--- src/rtl/stack_ctrl_if.sv ---
// Bundles the stack controller's op/result signals and its stackram port.
// master = op source plus RAM model side; slave = the controller.
interface stack_ctrl_if;
    logic [1:0]  op;
    logic [15:0] din;
    logic        clr_err;
    logic [15:0] tos;
    logic [15:0] nos;
    logic [3:0]  depth;
    logic        empty;
    logic        full;
    logic        ovf;
    logic        unf;
    logic [15:0] ram_data;
    logic        ram_wren;
    logic [2:0]  ram_wraddr;
    logic [2:0]  ram_rdaddr;
    logic [15:0] ram_q;

    modport master (
        output op, din, clr_err, ram_q,
        input  tos, nos, depth, empty, full, ovf, unf,
               ram_data, ram_wren, ram_wraddr, ram_rdaddr
    );

    modport slave (
        input  op, din, clr_err, ram_q,
        output tos, nos, depth, empty, full, ovf, unf,
               ram_data, ram_wren, ram_wraddr, ram_rdaddr
    );
endinterface

--- src/rtl/stack_ctrl.sv ---
// 9-deep b16 stack: TOS register over an 8x16 registered-read RAM; one op per cycle,
// results one edge later, no backpressure (ops at depth limits are dropped and flagged).
module stack_ctrl (
    input  logic         clock,
    input  logic         reset_n,
    stack_ctrl_if.slave  bus
);
    typedef enum logic [1:0] {
        OP_NOP  = 2'b00,
        OP_PUSH = 2'b01,
        OP_POP  = 2'b10,
        OP_REPL = 2'b11
    } op_e;

    logic [15:0] t_q, t_d;
    logic [15:0] f_q, f_d;
    logic [3:0]  depth_q, depth_d;
    logic        fwd_q, fwd_d;
    logic        ovf_q, ovf_d;
    logic        unf_q, unf_d;
    logic        ovf_evt, unf_evt, wr_c;
    logic [15:0] nos_c;

    // The slot just pushed is read back stale by the RAM, so F stands in until a pop.
    assign nos_c = (depth_q >= 4'd2) ? (fwd_q ? f_q : bus.ram_q) : 16'h0000;

    always_comb begin
        t_d     = t_q;
        f_d     = f_q;
        depth_d = depth_q;
        fwd_d   = fwd_q;
        ovf_evt = 1'b0;
        unf_evt = 1'b0;
        wr_c    = 1'b0;
        case (op_e'(bus.op))
            OP_PUSH: begin
                if (depth_q == 4'd9) begin
                    ovf_evt = 1'b1;
                end else begin
                    if (depth_q != 4'd0) begin
                        wr_c  = 1'b1;
                        f_d   = t_q;
                        fwd_d = 1'b1;
                    end
                    t_d     = bus.din;
                    depth_d = depth_q + 4'd1;
                end
            end
            OP_POP: begin
                if (depth_q == 4'd0) begin
                    unf_evt = 1'b1;
                end else begin
                    t_d     = nos_c;
                    depth_d = depth_q - 4'd1;
                    fwd_d   = 1'b0;
                end
            end
            OP_REPL: begin
                if (depth_q == 4'd0) unf_evt = 1'b1;
                else                 t_d     = bus.din;
            end
            default: ;
        endcase
        // A fresh error outranks a simultaneous clear.
        ovf_d = (ovf_q & ~bus.clr_err) | ovf_evt;
        unf_d = (unf_q & ~bus.clr_err) | unf_evt;
    end

    always_ff @(posedge clock) begin
        if (!reset_n) begin
            t_q     <= 16'h0000;
            f_q     <= 16'h0000;
            depth_q <= 4'd0;
            fwd_q   <= 1'b0;
            ovf_q   <= 1'b0;
            unf_q   <= 1'b0;
        end else begin
            t_q     <= t_d;
            f_q     <= f_d;
            depth_q <= depth_d;
            fwd_q   <= fwd_d;
            ovf_q   <= ovf_d;
            unf_q   <= unf_d;
        end
    end

    assign bus.tos        = t_q;
    assign bus.nos        = nos_c;
    assign bus.depth      = depth_q;
    assign bus.empty      = (depth_q == 4'd0);
    assign bus.full       = (depth_q == 4'd9);
    assign bus.ovf        = ovf_q;
    assign bus.unf        = unf_q;
    assign bus.ram_data   = t_q;
    assign bus.ram_wren   = wr_c & reset_n;
    assign bus.ram_wraddr = depth_q[2:0] - 3'd1;
    // Address arithmetic is mod 8; the value is unused whenever next depth < 2.
    assign bus.ram_rdaddr = depth_d[2:0] - 3'd2;
endmodule

--- src/flat_wrapper.sv ---
// flat-port wrapper written by rule: the top's interface ports become plain ports
module stack_ctrl_flat 
  (clock, reset_n, bus_op, bus_din, bus_clr_err, bus_ram_q, bus_tos, bus_nos, bus_depth, bus_empty, bus_full, bus_ovf, bus_unf, bus_ram_data, bus_ram_wren, bus_ram_wraddr, bus_ram_rdaddr);
  stack_ctrl_if bus_i ();
  input  logic clock;
  input  logic reset_n;
  input wire logic [$bits(bus_i.op)-1:0] bus_op;
  input wire logic [$bits(bus_i.din)-1:0] bus_din;
  input wire logic [$bits(bus_i.clr_err)-1:0] bus_clr_err;
  input wire logic [$bits(bus_i.ram_q)-1:0] bus_ram_q;
  output wire logic [$bits(bus_i.tos)-1:0] bus_tos;
  output wire logic [$bits(bus_i.nos)-1:0] bus_nos;
  output wire logic [$bits(bus_i.depth)-1:0] bus_depth;
  output wire logic [$bits(bus_i.empty)-1:0] bus_empty;
  output wire logic [$bits(bus_i.full)-1:0] bus_full;
  output wire logic [$bits(bus_i.ovf)-1:0] bus_ovf;
  output wire logic [$bits(bus_i.unf)-1:0] bus_unf;
  output wire logic [$bits(bus_i.ram_data)-1:0] bus_ram_data;
  output wire logic [$bits(bus_i.ram_wren)-1:0] bus_ram_wren;
  output wire logic [$bits(bus_i.ram_wraddr)-1:0] bus_ram_wraddr;
  output wire logic [$bits(bus_i.ram_rdaddr)-1:0] bus_ram_rdaddr;
  assign bus_i.op = bus_op;
  assign bus_i.din = bus_din;
  assign bus_i.clr_err = bus_clr_err;
  assign bus_i.ram_q = bus_ram_q;
  assign bus_tos = bus_i.tos;
  assign bus_nos = bus_i.nos;
  assign bus_depth = bus_i.depth;
  assign bus_empty = bus_i.empty;
  assign bus_full = bus_i.full;
  assign bus_ovf = bus_i.ovf;
  assign bus_unf = bus_i.unf;
  assign bus_ram_data = bus_i.ram_data;
  assign bus_ram_wren = bus_i.ram_wren;
  assign bus_ram_wraddr = bus_i.ram_wraddr;
  assign bus_ram_rdaddr = bus_i.ram_rdaddr;
  stack_ctrl u_core (.clock(clock), .reset_n(reset_n), .bus(bus_i));
endmodule
--- config.mk ---
export PLATFORM = asap7
export DESIGN_NAME = stack_ctrl_flat
export DESIGN_NICKNAME = d
export VERILOG_FILES = /design/src/rtl/stack_ctrl_if.sv /design/src/rtl/stack_ctrl.sv /design/src/flat_wrapper.sv
export SDC_FILE = /design/constraint.sdc
export NUM_CORES = 1
export LEC_CHECK = 0
export BUFFER_PORTS_ARGS = -buffer_cell BUFx2_ASAP7_75t_R
export CAP_MARGIN = 40
export CORE_ASPECT_RATIO = 2
export CORE_MARGIN = 2
export CORE_UTILIZATION = 51
export CORNER = TC
export DETAILED_ROUTE_END_ITERATION = 6
export GPL_TIMING_DRIVEN = 1
export PLACE_DENSITY = 0.81
export SLEW_MARGIN = 20
export SYNTH_ARGS = -nofsm -noshare
export SYNTH_HDL_FRONTEND = slang
export SYNTH_SLANG_ARGS = --single-unit
--- constraint.sdc ---
# times in ps, capacitances in fF
create_clock -name clock -period 322 [get_ports clock]
set_input_delay 16.1 -clock clock [delete_from_list [all_inputs] [get_ports clock]]
set_output_delay 16.1 -clock clock [all_outputs]
set_load 2 [all_outputs]
## Word level (Yosys, flattened, before mapping)

Cells that the tools add are included.

| storage, ports and cells | value |
|---|---|
| register bits after elaboration | 39 |
| bits of input ports | 37 |
| output and inout bits | 63 |
| word-level logic and storage cells | 56 |

| operators by class | value |
|---|---|
| add/subtract/negate cells | 4 |
| order comparisons | 1 |
| equality and inequality tests | 8 |
| multiplexer cells | 20 |
| bitwise logic cells | 7 |
| reduce and logical (&&, ||, !) cells | 9 |

Operator list:

| operator | number |
|---|---|
| $mux 16 | 5 |
| $pmux 16 s3 | 1 |
| $mux 1 | 10 |
| $mux 4 | 2 |
| $pmux 4 s2 | 1 |
| $reduce_and 4->1 | 2 |
| $ne 2x2->1 const B | 3 |
| $reduce_and 3->1 | 2 |
| $add 4x1->4 const B | 1 |
| $eq 2x2->1 const B | 2 |
| $eq 4x4->1 const B | 1 |
| $ge 4x2->1 const B | 1 |
| $logic_not 4->1 | 1 |
| $reduce_bool 4->1 | 1 |
| $sub 4x1->4 const B | 1 |
| $and 1x1->1 | 3 |
| $reduce_bool 3->1 | 1 |
| $sub 3x1->3 const B | 1 |
| $sub 3x2->3 const B | 1 |
| $eq 2x1->1 const B | 1 |
| $ne 2x1->1 const B | 1 |
| $not 1->1 | 2 |
| $or 1x1->1 | 2 |
| $pmux 1 s2 | 1 |
| 2 further kinds | 2 |

## Logic depth before layout (Yosys ltp)

| depth | value |
|---|---|
| word-level depth | 5 |
| gate-level depth with buffers | 8 |
| gate-level depth less buffers | 5 |

## Worst setup path before layout

No wires, ideal clock.

| path | value |
|---|---|
| kind | register to output |
| start point | register u_core.depth_q[0], in the netlist u_core.bus.depth[0] |
| end point | output port bus_ram_rdaddr[2] |
| data arrival time | 247.2 ps |
| data required time | 305.9 ps |
| setup slack | 58.7 ps |
| cell stages (with the launch flop) | 6 |
| buffers on the path | 1 |
| path through | DFFHQNx1 -> BUFx6f -> OR4x2 -> OA211x2 -> AO21x2 -> XNOR2x1 |

| on the way | value |
|---|---|
| cells in the longest elaborated chain, start to end | 4 |
| elaborated cells on any way between the ends | 8 |
| those cells by class | 3 x add/sub; 1 x eq/ne; 3 x mux; 1 x reduce/logical |

Ends and longest elaborated chain:

| element | line | RTL |
|---|---|---|
| start: declaration | stack_ctrl.sv:17 | `logic [3:0] depth_q, depth_d;` |
| start signal: assignment | stack_ctrl.sv:80 | `depth_q <= depth_d;` |
| $sub 4x1->4, or another cell as far along | stack_ctrl.sv:54 | `depth_d = depth_q - 4'd1;` |
| $mux 4, on equally long branches | stack_ctrl.sv:50, stack_ctrl.sv:37 |  |
| $pmux 4 s2 (*) | stack_ctrl.sv:35 | `case (op_e'(bus.op))` |
| $sub 3x2->3 (*) | stack_ctrl.sv:98 | `assign bus.ram_rdaddr = depth_d[2:0] - 3'd2;` |
| end: declaration | flat_wrapper.sv:21 | `output wire logic [$bits(bus_i.ram_rdaddr)-1:0] bus_ram_rdaddr;` |

Mark *: on every way between the ends. The rest lies on a longest branch, timed or not. The select of a mux whose other input is x is not followed.

## Final worst setup path

Same ends and word-level chain as after synthesis.

==> reports/qor.csv <==
metric;value;unit
drt first pass iters;4;
cell family with most CP delay;flip-flops;
Worst-Skew Late Latency;56;ps
Area contributors post-synth;DFFHQNx1 31%, OA211x2 11%, AND2x2 9.4%;
slowest stage cell, crit path;DFFHQNx2;
Site Rows;43;
Worst R2R Start;u_core.bus.depth[1]$_SDFF_PN0_;
core box area;68.34;sq um
HP Start;bus_clr_err;
P&R area growth vs syn;25.92;%
critical path capture point type;primary output;
Max-slew headroom;58.96;%
Die W;9.950;um
clock edge transition at the registers on the reported setup and hold paths;22;ps
WP buf/inv;1;
Async S/R FF share, synth;0;%
Max Root-Sink Buffers;2;
max_cap viols;0;
Final ANT Viol Nets;0;
vias after detailed routing;3155;
global-route usage over all layers;7.668;%
CTS Buf Count;5;
final worst setup slack;0.001749;ps
CP arrival;306;ps
vias in the first global route;3036;
ratio of cells with drive above 1 in the final layout;53.69;%
Reg2Reg Depth;6;
Tmin final;322.0;ps
Final Hold Vio Count;0;
Critical Path Most Common Cell;XNOR2x1;
syn nets;356;
WL M4;115;um
CTS tree;done;
hpwl dp;783.4;um
Distinct cells, synth;29;
power per cell area;7908;nW/um^2
sequential area share after synthesis;31.49;%
routed len/inst;2.126;um
grt ovf;0;
Setup CP Type;reg -> out;
share of Yosys cell area claimed by the top area cell type;31.49;%
CTS sink cnt;39;
DP Worst Slack;24.21;ps
post-synthesis cell count;319;
Hold Path Stages;4;
die area;158.2;sq um
Detailed Route WL;1.046;mm
# DRC;0;
Max Freq;3106;MHz
Max FO, Critical Path;18;
syn avg cell area;0.1132;sq um
worst path required time;306;ps
Hold Path Class;in -> reg;
htree depth;2;
DR vias/cell;6.413;
most frequent cell after synthesis;INVx1;
# IOs;100;
RD Place Congestion;0.6039;
predominant post-synthesis flop cell;DFFHQNx1;
Layout Skew;3.437;ps
synthesized cell area;36.12;sq um
Clock Tree Root;BUFx4;
n_diodes;0;
cell depth of the worst setup path;5;
cell taking the most area after synthesis;DFFHQNx1;
Yosys reg bits;39;
DR iter-0 viols;101;
reg-to-reg setup timing slack;39;ps
Pleak;44.32;nW
final period utilization;100.0;%
Tot Pwr;0.0003596;W
wl on M2;298;um
chip height;15.90;um
Final Net Count;443;
I/O Buffers;99;
Peak VDD IR;0.004687;V
outcome;finished clean;
critical path launch point type;flip-flop;
synth cell count leaders;42 x INVx1, 39 x AND2x2, 39 x DFFHQNx1;
Final Max Slew Viols;0;
largest net degree at the start of global routing;40;
Yosys warnings;1;
Top Layer Used;M5;
final setup violation count;0;
fill count;406;
M3 WL;556;um
Hold Path Sink;u_core.bus.ovf$_SDFF_PN0_;
RSZ-0062 raised after global routing;true;
first-pass GRT wire length;1.542;mm
initial core utilization;52.85;%
reg2reg end;u_core.bus.ram_data[7]$_SDFFE_PN0P_;
CP peak stage delay;82;ps
worst path cell trace;XNOR2x1 -> AND2x6 -> OR4x1 -> XNOR2x1 -> BUFx3;
Least-Margin Pin Slew;131.3;ps
==> layout make-up <==
| cell class | count | area [sq um] | area share (%) |
|---|---|---|---|
| inverters | 43 | 1.895 | 4.168 |
| clock buffers | 7 | 0.8311 | 1.828 |
| multi-input cells | 196 | 19.62 | 43.15 |
| well taps | 86 | 2.508 | 5.515 |
| flip-flops and latches | 39 | 11.42 | 25.10 |
| repair buffers | 121 | 9.200 | 20.23 |
==> kinds of logic after synthesis <==
| group | synth area share (%) |
|---|---|
| XOR/XNOR | 1.857 |
| AND/OR/NAND/NOR | 24.87 |
| flip-flops | 31.49 |
| buffers and inverters | 14.57 |
| AO/OA/AOI/OAI | 27.21 |
==> state kept, by name, indices dropped and copies added, names as in the netlist <==
register / cells
u_core.bus.unf: 1
u_core.f_q: 16
u_core.fwd_q: 1
u_core.bus.depth: 4
u_core.bus.ovf: 1
u_core.bus.ram_data: 16
==> layout by cell type, fill, tap and decap left out, types with 3 or more instances in the layout <==
| master | n |
|---|---|
| AND2x2 | 39 |
| AND3x1 | 21 |
| AO21x1 | 34 |
| BUFx2 | 99 |
| BUFx3 | 21 |
| BUFx4 | 5 |
| DFFHQNx1 | 36 |
| DFFHQNx2 | 3 |
| INVx1 | 42 |
| NAND2x1 | 5 |
| NOR2x1 | 7 |
| OA211x2 | 33 |
| OA21x2 | 3 |
| OAI21x1 | 17 |
| OR3x1 | 17 |
==> timing repair <==
action	CTS	global route
gates resized for setup	4	4
endpoints found under the setup margin	2	2
hold buffers	1	0
pin swaps	1	5
setup buffers	6	9
hold endpoints to repair	1	0
==> worst min-delay path, cell delays in order <==
cell    delay [ps]
BUFx2           13
BUFx2           17
NOR2x1           8
OA21x2          22
==> stage by stage <==
step | cell area, sq um | instances | TNS, ps | utilization, % | hold WS (ps)
final | 45.48 | 492 | 0 | 66.55 | 6.674
after floorplan | 36.11 | 319 | 0 | - | 33.10
after CTS | 44.53 | 483 | 0 | 65.16 | 6.966
after global placement | 43.00 | 469 | 0 | 62.92 | 53.13
after global routing | 45.48 | 492 | -21.36 | 66.55 | 5.814
after detailed placement | 43.00 | 469 | 0 | 62.92 | 53.54
==> worst max path at each step <==
stage	from	endpoint
after CTS	u_core.bus.depth[1]$_SDFF_PN0_	bus_ram_rdaddr[2]
after global routing	u_core.bus.depth[0]$_SDFF_PN0_	bus_ram_rdaddr[2]
after detailed placement	u_core.bus.depth[0]$_SDFF_PN0_	u_core.bus.ram_data[10]$_SDFFE_PN0P_
after global placement	u_core.bus.depth[0]$_SDFF_PN0_	u_core.bus.ram_data[10]$_SDFFE_PN0P_
final	u_core.bus.depth[0]$_SDFF_PN0_	bus_ram_rdaddr[2]
after floorplan	u_core.bus.depth[0]$_SDFF_PN0_	bus_ram_rdaddr[2]
==> metal layers <==
metal  track usage (%)  up-vias
M6                   0        0
M2               12.91     1629
M3               17.43      237
M1                   -     1220
M4               3.303       69
M5               3.380        0
M7                   0        -
==> where the power goes <==
group          internal [W]  total [W]  switching (W)
Combinational     0.0000510   0.000105      0.0000537
Clock             0.0000468  0.0000935      0.0000467
Sequential         0.000155   0.000161     0.00000652
Power figures use the tool's default switching activity.
